File: config.mk
export PLATFORM = asap7
export DESIGN_NAME = light_sequencer_flat
export DESIGN_NICKNAME = d
export VERILOG_FILES = /design/src/rtl/light_sequencer_pkg.sv /design/src/rtl/light_sequencer_if.sv /design/src/rtl/light_sequencer_dur_reg.sv /design/src/rtl/light_sequencer.sv /design/src/flat_wrapper.sv
export SDC_FILE = /design/constraint.sdc
export NUM_CORES = 1
export LEC_CHECK = 0
export ABC_AREA = 0
export BUFFER_PORTS_ARGS = -buffer_cell BUFx2_ASAP7_75t_R
export CAP_MARGIN = 20
export CORE_MARGIN = 1
export CORE_UTILIZATION = 40
export CORNER = TC
export DETAILED_ROUTE_END_ITERATION = 12
export PLACE_DENSITY = 0.6
export SLEW_MARGIN = 20
export SYNTH_ARGS = -nofsm -noshare
export SYNTH_HDL_FRONTEND = slang
export SYNTH_SLANG_ARGS = --single-unit
File: constraint.sdc
# times in ps, capacitances in fF
create_clock -name clk -period 719 [get_ports clk]
set_input_delay 143.8 -clock clk [delete_from_list [all_inputs] [get_ports clk]]
set_output_delay 143.8 -clock clk [all_outputs]
set_load 0.5 [all_outputs]
File: src/rtl/light_sequencer_pkg.sv
// Shared types and defaults for the traffic light sequencer.
// Durations are 7-bit counts; states cover run and set modes.
package light_sequencer_pkg;

  typedef enum logic [2:0] {
    RED,
    GREEN,
    YELLOW,
    SET_R,
    SET_Y,
    SET_G
  } state_t;

  typedef logic [6:0] dur_t;

  localparam dur_t LS_DEF_R  = 7'd10;
  localparam dur_t LS_DEF_Y  = 7'd3;
  localparam dur_t LS_DEF_G  = 7'd7;
  localparam dur_t LS_T_MAX  = 7'd99;

endpackage

File: src/rtl/light_sequencer_if.sv
// Phase-end/button inputs and light/duration outputs of the sequencer.
// master drives stimulus, slave is the sequencer side.
interface light_sequencer_if;

  logic r_end;
  logic y_end;
  logic g_end;
  logic btn_mode;
  logic btn_inc;
  logic fsm_r;
  logic fsm_y;
  logic fsm_g;
  logic set_mode;
  logic c_s;
  light_sequencer_pkg::dur_t time_r;
  light_sequencer_pkg::dur_t time_y;
  light_sequencer_pkg::dur_t time_g;

  modport master (
    output r_end, y_end, g_end,
    output btn_mode, btn_inc,
    input  fsm_r, fsm_y, fsm_g,
    input  set_mode, c_s,
    input  time_r, time_y, time_g
  );

  modport slave (
    input  r_end, y_end, g_end,
    input  btn_mode, btn_inc,
    output fsm_r, fsm_y, fsm_g,
    output set_mode, c_s,
    output time_r, time_y, time_g
  );

endinterface

File: src/rtl/light_sequencer_dur_reg.sv
// Programmable duration register: loads its default on reset and
// increments on request, wrapping from the maximum back to 1.
module dur_reg
  import light_sequencer_pkg::*;
#(
  parameter dur_t DEF   = LS_DEF_R,
  parameter dur_t T_MAX = LS_T_MAX
) (
  input  logic clk,
  input  logic rst,
  input  logic inc,
  output dur_t q
);

  // >= also recovers a default that was set above the maximum
  always_ff @(posedge clk or posedge rst) begin
    if (rst) begin
      q <= DEF;
    end else if (inc) begin
      if (q >= T_MAX) begin
        q <= 7'd1;
      end else begin
        q <= q + 7'd1;
      end
    end
  end

endmodule

File: src/rtl/light_sequencer.sv
// Traffic light sequencer: RED->GREEN->YELLOW on counter end pulses,
// with a set mode that edits the three phase durations.
module light_sequencer
  import light_sequencer_pkg::*;
#(
  parameter dur_t DEF_R = LS_DEF_R,
  parameter dur_t DEF_Y = LS_DEF_Y,
  parameter dur_t DEF_G = LS_DEF_G,
  parameter dur_t T_MAX = LS_T_MAX
) (
  input  logic clk,
  input  logic rst,
  light_sequencer_if.slave io
);

  state_t state;
  state_t nxt;
  logic [2:0] lit_q;
  logic set_q;
  logic cs_q;
  logic inc_r;
  logic inc_y;
  logic inc_g;
  logic bump;

  function automatic state_t next_state(
    input state_t s,
    input logic re,
    input logic ye,
    input logic ge,
    input logic bm
  );
    state_t n;
    n = s;
    unique case (s)
      RED:     n = bm ? SET_R : (re ? GREEN : RED);
      GREEN:   n = bm ? SET_R : (ge ? YELLOW : GREEN);
      YELLOW:  n = bm ? SET_R : (ye ? RED : YELLOW);
      SET_R:   n = bm ? SET_Y : SET_R;
      SET_Y:   n = bm ? SET_G : SET_Y;
      SET_G:   n = bm ? RED : SET_G;
      default: n = RED;
    endcase
    return n;
  endfunction

  function automatic logic [2:0] lights(input state_t s);
    logic [2:0] l;
    l = 3'b100;
    unique case (s)
      RED, SET_R:    l = 3'b100;
      YELLOW, SET_Y: l = 3'b010;
      GREEN, SET_G:  l = 3'b001;
      default:       l = 3'b100;
    endcase
    return l;
  endfunction

  function automatic logic is_set(input state_t s);
    return (s == SET_R) || (s == SET_Y) || (s == SET_G);
  endfunction

  assign nxt = next_state(state, io.r_end, io.y_end,
                          io.g_end, io.btn_mode);

  // mode beats inc when both arrive together
  assign bump  = io.btn_inc & ~io.btn_mode;
  assign inc_r = bump & (state == SET_R);
  assign inc_y = bump & (state == SET_Y);
  assign inc_g = bump & (state == SET_G);

  always_ff @(posedge clk or posedge rst) begin
    if (rst) begin
      state <= RED;
      lit_q <= 3'b100;
      set_q <= 1'b0;
      cs_q  <= 1'b0;
    end else begin
      state <= nxt;
      lit_q <= lights(nxt);
      set_q <= is_set(nxt);
      cs_q  <= (state == SET_G) & io.btn_mode;
    end
  end

  assign io.fsm_r    = lit_q[2];
  assign io.fsm_y    = lit_q[1];
  assign io.fsm_g    = lit_q[0];
  assign io.set_mode = set_q;
  assign io.c_s      = cs_q;

  dur_reg #(.DEF(DEF_R), .T_MAX(T_MAX)) u_dur_r (
    .clk (clk),
    .rst (rst),
    .inc (inc_r),
    .q   (io.time_r)
  );

  dur_reg #(.DEF(DEF_Y), .T_MAX(T_MAX)) u_dur_y (
    .clk (clk),
    .rst (rst),
    .inc (inc_y),
    .q   (io.time_y)
  );

  dur_reg #(.DEF(DEF_G), .T_MAX(T_MAX)) u_dur_g (
    .clk (clk),
    .rst (rst),
    .inc (inc_g),
    .q   (io.time_g)
  );

endmodule

File: src/flat_wrapper.sv
// flat-port wrapper written by rule: the top's interface ports become plain ports
module light_sequencer_flat import light_sequencer_pkg::*;
#(
  parameter dur_t DEF_R = LS_DEF_R,
  parameter dur_t DEF_Y = LS_DEF_Y,
  parameter dur_t DEF_G = LS_DEF_G,
  parameter dur_t T_MAX = LS_T_MAX
)
  (clk, rst, io_r_end, io_y_end, io_g_end, io_btn_mode, io_btn_inc, io_fsm_r, io_fsm_y, io_fsm_g, io_set_mode, io_c_s, io_time_r, io_time_y, io_time_g);
  light_sequencer_if io_i ();
  input  logic clk;
  input  logic rst;
  input wire logic [$bits(io_i.r_end)-1:0] io_r_end;
  input wire logic [$bits(io_i.y_end)-1:0] io_y_end;
  input wire logic [$bits(io_i.g_end)-1:0] io_g_end;
  input wire logic [$bits(io_i.btn_mode)-1:0] io_btn_mode;
  input wire logic [$bits(io_i.btn_inc)-1:0] io_btn_inc;
  output wire logic [$bits(io_i.fsm_r)-1:0] io_fsm_r;
  output wire logic [$bits(io_i.fsm_y)-1:0] io_fsm_y;
  output wire logic [$bits(io_i.fsm_g)-1:0] io_fsm_g;
  output wire logic [$bits(io_i.set_mode)-1:0] io_set_mode;
  output wire logic [$bits(io_i.c_s)-1:0] io_c_s;
  output wire logic [$bits(io_i.time_r)-1:0] io_time_r;
  output wire logic [$bits(io_i.time_y)-1:0] io_time_y;
  output wire logic [$bits(io_i.time_g)-1:0] io_time_g;
  assign io_i.r_end = io_r_end;
  assign io_i.y_end = io_y_end;
  assign io_i.g_end = io_g_end;
  assign io_i.btn_mode = io_btn_mode;
  assign io_i.btn_inc = io_btn_inc;
  assign io_fsm_r = io_i.fsm_r;
  assign io_fsm_y = io_i.fsm_y;
  assign io_fsm_g = io_i.fsm_g;
  assign io_set_mode = io_i.set_mode;
  assign io_c_s = io_i.c_s;
  assign io_time_r = io_i.time_r;
  assign io_time_y = io_i.time_y;
  assign io_time_g = io_i.time_g;
  light_sequencer #(.DEF_R(DEF_R), .DEF_Y(DEF_Y), .DEF_G(DEF_G), .T_MAX(T_MAX)) u_core (.clk(clk), .rst(rst), .io(io_i));
endmodule
# --- Word-level counts from Yosys, hierarchy flattened ---
# Index checks and enable logic that the tools add are counted.
word_totals:
  reg_bits: 29
  latchBits: 0
  mem_bits_rw: 0
  mem_bits_ro: 0
  output_inout_bits: 26
  elab_cells: 48
  n_memories: 0
op_classes:
  addsub: 3
  mul: 0
  n_div: 0
  order_cmp: 3
  n_eq_ne: 10
  shifts: 0
  muxes: 14
  bitwise: 6
  n_reduce_logical: 5
ops:
  columns: ["cell", "count"]
  rows:
  - ["adder 7 x 1 -> 7 bit (second input constant)", 3]
  - ["greater-or-equal comparator 7 bit (second input constant)", 3]
  - ["two-way mux 7 bit", 3]
  - ["one-hot mux 3 bit (6 select lines)", 1]
  - ["two-way mux 3 bit", 5]
  - ["equality test 3 x 2 -> 1 bit (second input constant)", 4]
  - ["equality test 3 bit (second input constant)", 4]
  - ["equality test 3 x 1 -> 1 bit (second input constant)", 2]
  - ["one-hot mux 3 bit (2 select lines)", 1]
  - ["AND 1 bit", 5]
  - ["two-way mux 2 bit", 2]
  - ["OR reduction 2 bit", 2]
  - ["logical NOT 3 bit", 1]
  - ["logical OR 1 bit", 2]
  - ["two-way mux 1 bit", 2]
  - ["inverter 1 bit", 1]

# --- Depth between registers and ports, before layout ---
logic_depth:
  depth_word: 6
  depth_mapped: 7
  ltp_nobuf: 6

# --- By module ---
# From an unflattened synthesis, not the netlist that was laid out.
hier_totals:
  cells_unflattened: 170
  hier_area_um2: 23.401
modules_own_cells:
  columns: ["mod", "instances", "cells_per_inst", "area_each_um2", "seq_area_each_um2"]
  rows:
  - ["dur_reg", 3, 41, 5.613, 2.654]
  - ["light_sequencer", 1, 47, 6.561, 3.033]

# --- Worst setup path before layout ---
# OpenSTA, ideal clock, no wires.
synth_path:
  path_type: "input-to-reg"
  start: "input io_btn_inc"
  end: "register u_core.u_dur_g.q[6]"
  arrival_time_ps: 323.5
  required_time_ps: 694.1
  setup_slack_ps: 370.5
  cell_stages: 6
  path_cell_list: "INVx1 -> OR5x1 -> BUFx3 -> OR4x2 -> OR3x1 -> AOI21x1"
synth_between:
  elab_chain_len: 2
synth_rtl:
  columns: ["item", "line", "rtl"]
  rows:
  - ["start, declared", "flat_wrapper.sv:17", "input wire logic [$bits(io_i.btn_inc)-1:0] io_btn_inc;"]
  - ["AND 1 bit", "light_sequencer.sv:67", "assign bump = io.btn_inc & ~io.btn_mode;"]
  - ["AND 1 bit", "light_sequencer.sv:70", "assign inc_g = bump & (state == SET_G);"]
  - ["end signal, assigned", "light_sequencer_dur_reg.sv:23", "q <= q + 7'd1;"]
  - ["end, declared", "light_sequencer_dur_reg.sv:12", "output dur_t q"]
# No other way between the ends.
# A chain may end at the register's enable or synchronous reset.

# --- Worst setup path after layout ---
layout_path:
  start: "register u_core.u_dur_y.q[2]"
  end: "output io_time_y[2]"
layout_lines:
  columns: ["item", "line", "rtl"]
  rows:
  - ["start, declared", "light_sequencer_dur_reg.sv:12", null]
  - ["start signal, assigned", "light_sequencer_dur_reg.sv:23", null]
  - ["end, declared", "flat_wrapper.sv:24", "output wire logic [$bits(io_i.time_y)-1:0] io_time_y;"]
# No word-level cell between the ends.

==> out/metrics.csv <==
stage;metric;value;unit
outcome;run_status;finished clean;
layout;finish.utilization;51.8;%
cts;cts_htree_levels;2;
grt;grt_max_degree;30;
logic_synthesis;post_synth_instance_area;22.7;µm²
layout;area.growth.synth_to_final;24.3;%
logic_synthesis;ys_top_cells_by_area;DFFASRHQNx1 49%, INVx1 6.8%, NAND2x1 4.2%;
critical_path;crit_type;reg -> out;
timing;maxClockFrequency;3080;MHz
timing;finalSetupTns;0;ps
placement;gpl.final_weighted_congestion;0.526;
cts;cts-resized-gates;0;
timing;layout_min_cycle_time;325;ps
floorplanning;die_area;90.7;µm²
power_and_ir_drop;clock_power_share;15.7;%
power_and_ir_drop;net-switching-power;0.0884;mW
logic_synthesis;syn-instance-count;164;
floorplanning;core_area;54.3;µm²
floorplanning;die_width;9.53;µm
cts;hold_buffers;0;
layout;finalNetCount;232;
critical_path;slowest_delay;77;ps
critical_path;cp_slowest_cell;DFFASRHQNx1;
power_and_ir_drop;p_seq_share;42.7;%
floorplanning;top_level_ports;33;
critical_path;worstSetupStartpointType;flop;
logic_synthesis;synth_warnings;1;
layout;diodes;0;
layout;nFillCells;328;
timing;setup_viol;0;
grt;number_of_global_route_vias_before_repair;1462;
cts;clk-insertion-delay-late;49;ps
route;wl_m4;27;µm
timing;layout_worst_path_cycle_share;45.2;%
cts;clock_sink_count;29;
critical_path;cp.buffers_inverters;2;
logic_synthesis;synth-seq-cells;29;
critical_path;cp_capture_type;output port;
timing;slew_viol_final;0;
grt;grtUsageTotal;5.52;%
power_and_ir_drop;vdd.ir_drop.worst;1.34;mV
logic_synthesis;synth.yosys.seq_area_share;48.5;%
placement;port_buffers;32;
critical_path;data_arrival_time_of_the_worst_path;181;ps
cts;clock-root-buffer;BUFx2;
placement;dp.final_hpwl;288;µm
grt;first_pass_grt_wire_length;634;µm
power_and_ir_drop;power.share.combinational;41.6;%
route;m3RoutedLength;179;µm
power_and_ir_drop;leakage;17.9;nW
min_path;holdCritPathClass;reg -> reg;
cts;cts.clk_slew.worst_paths;28;ps
critical_path;critPathTopFamily;flip-flops;
route;wl;378;µm
critical_path;worst_ep_required_time;575;ps
route;drt_first_iter_violations;35;
timing;unrepaired_setup_endpoints_after_global_routing;no;
critical_path;timing.critical_path.cells;INVx1 -> BUFx2;
timing;worst_pin_slew;94.2;ps
cts;tritoncts_clock_tree;done;
logic_synthesis;yosys.area.top_type_share;48.5;%
timing;final_skew;4.23;ps
route;detailed_route_via_count;1565;
cts;cts_buffer_depth;2;
route;detailedRoute.firstPassIterationCount;2;
cts;cts_setup_buffers;0;
timing;report.final.hold_viol_count;0;
critical_path;critical_path.max_fanout;5;
route;post_drt_via_cell_ratio;5.59;
timing;headroom_to_the_max_slew_limit;70.6;%
floorplanning;core.rowCount;27;
cts;numCtsBuffers;5;
logic_synthesis;synth_area_leader_cell;DFFASRHQNx1;
route;detail-route-antenna-nets;0;
power_and_ir_drop;switching_part_of_the_total_power;36.1;%
grt;gr-total-overflow;0;
logic_synthesis;ys_types;29;
power_and_ir_drop;p_int;0.156;mW
layout;fraction_of_layout_instances_using_a_drive_strength_above_1;31.4;%
logic_synthesis;avgSynthCellArea;0.138;µm²
floorplanning;die_h;9.53;µm
floorplanning;effective_utilization_at_floorplan;41.7;%
route;route.detailed.drc;0;
job;maxCapViolCount;0;
route;routedWlPerCell;1.35;µm
power_and_ir_drop;power_per_cell_area;8690;mW/mm²
route;m2_routed_length;157;µm
[metrics by stage]
| stage | std cells | total power [mW] | hold slack, ps | setup WS, ps | instance area, µm² |
|---|---|---|---|---|---|
| 2_1_floorplan | 192 | 0.184 | 59.0 | 371 | 23.9 |
| 3_3_place_gp | 272 | 0.209 | 63.9 | 345 | 27.2 |
| 3_5_place_dp | 272 | 0.209 | 64.2 | 341 | 27.2 |
| 4_1_cts | 280 | 0.247 | 62.9 | 393 | 28.2 |
| 5_1_grt | 280 | 0.255 | 64.0 | 383 | 28.2 |
| 6_report | 280 | 0.245 | 61.8 | 394 | 28.2 |
[cell families (layout without fill, tap and decap cells)]
kind of cell | Yosys count | after routing | synth area share (%)
other cells | 1 | 29 | 0.193
compound gates | 24 | 24 | 12.0
buf+inv | 44 | 78 | 10.2
simple gates | 59 | 59 | 24.2
fa+ha+maj | 1 | 1 | 0.579
flops | 29 | 29 | 48.5
xor+xnor | 6 | 6 | 4.25
[power groups by stage]
stage          registers (mW)  clock network [mW]  logic (mW)
2_1_floorplan          0.0985                   0      0.0851
3_3_place_gp            0.106                   0       0.102
3_5_place_dp            0.106                   0       0.103
4_1_cts                 0.105              0.0393       0.103
5_1_grt                 0.106              0.0409       0.108
6_report                0.105              0.0383       0.102
[registers in the layout (all words and copies together) (netlist names)]
signal and flops:
u_core.u_dur_g.q 7, u_core.u_dur_y.q 7, u_core.u_dur_r.q 7, u_core.lit_q 3, u_core.state 3, u_core.io.c_s 1, u_core.io.set_mode 1
[synth_stat cells (all sizes together)]
master,count
AOI21,3
AOI22,2
OAI22,1
OA21,5
OR4,5
NOR2,4
XNOR2,6
OR3,11
OA211,3
AND4,6
OR5,4
BUF,7
MAJ,1
OAI21,7
TIEHI,1
NAND2,11
AND2,3
AO21,3
OR2,7
DFFASRHQN,29
INV,37
AND3,8
[layout make-up]
type / count / area (µm²) / area share [%]
clock buffers: 8 / 0.919 / 3.26
inverters: 37 / 1.68 / 5.96
multi-input cells: 90 / 9.30 / 33.0
flip-flops and latches: 29 / 11.0 / 39.0
well taps: 54 / 1.57 / 5.59
tie cells: 29 / 1.27 / 4.51
repair buffers: 33 / 2.42 / 8.60
[routing by layer]
layer	GRT usage, %	up-vias	share of wire [%]
M1	-	623	-
M2	12.3	864	42
M3	10.0	56	47
M4	2.85	22	7.1
M5	2.06	0	3.7
M6	0	0	0
M7	0	-	0
[worst reg2reg max path, delay by kind of cell (launching register included)]
family / cells / stage delay [ps]
AO/OA/AOI/OAI: 1 / 23
flip-flops: 1 / 96
AND/OR/NAND/NOR: 3 / 160
buffers and inverters: 1 / 17
[worst paths after layout]
kind / from / to / slack [ps] / cells past startpoint
max: u_core.u_dur_y.q[2] / io_time_y[2] / 394 / 2
min in group asynchronous: rst / u_core.u_dur_r.q[2] / 125 / 3
min reg2reg: u_core.u_dur_r.q[6] / u_core.u_dur_r.q[6] / 62 / 1
min: u_core.u_dur_r.q[6] / u_core.u_dur_r.q[6] / 62 / 1
max reg2reg: u_core.state[1] / u_core.u_dur_y.q[6] / 407 / 5
max in group asynchronous: rst / u_core.lit_q[2] / 540 / 3
[cell usage in the layout, fill, tap and decap left out, types with 2 or more instances in the layout]
| cell type | count |
|---|---|
| AND2x2 | 3 |
| OR4x1 | 4 |
| AND4x1 | 5 |
| NAND2x1 | 11 |
| INVx1 | 35 |
| TIEHIx1 | 29 |
| DFFASRHQNx1 | 29 |
| BUFx2 | 37 |
| OA211x2 | 3 |
| OA21x2 | 5 |
| OR3x1 | 11 |
| NOR2x1 | 4 |
| OR5x1 | 4 |
| AOI21x1 | 3 |
| AOI22x1 | 2 |
| BUFx8 | 2 |
| OAI21x1 | 7 |
| AND3x1 | 7 |
| AO21x1 | 3 |
| OR2x2 | 7 |
| XNOR2x2 | 6 |
No activity file was read; power rests on OpenSTA's default activity.
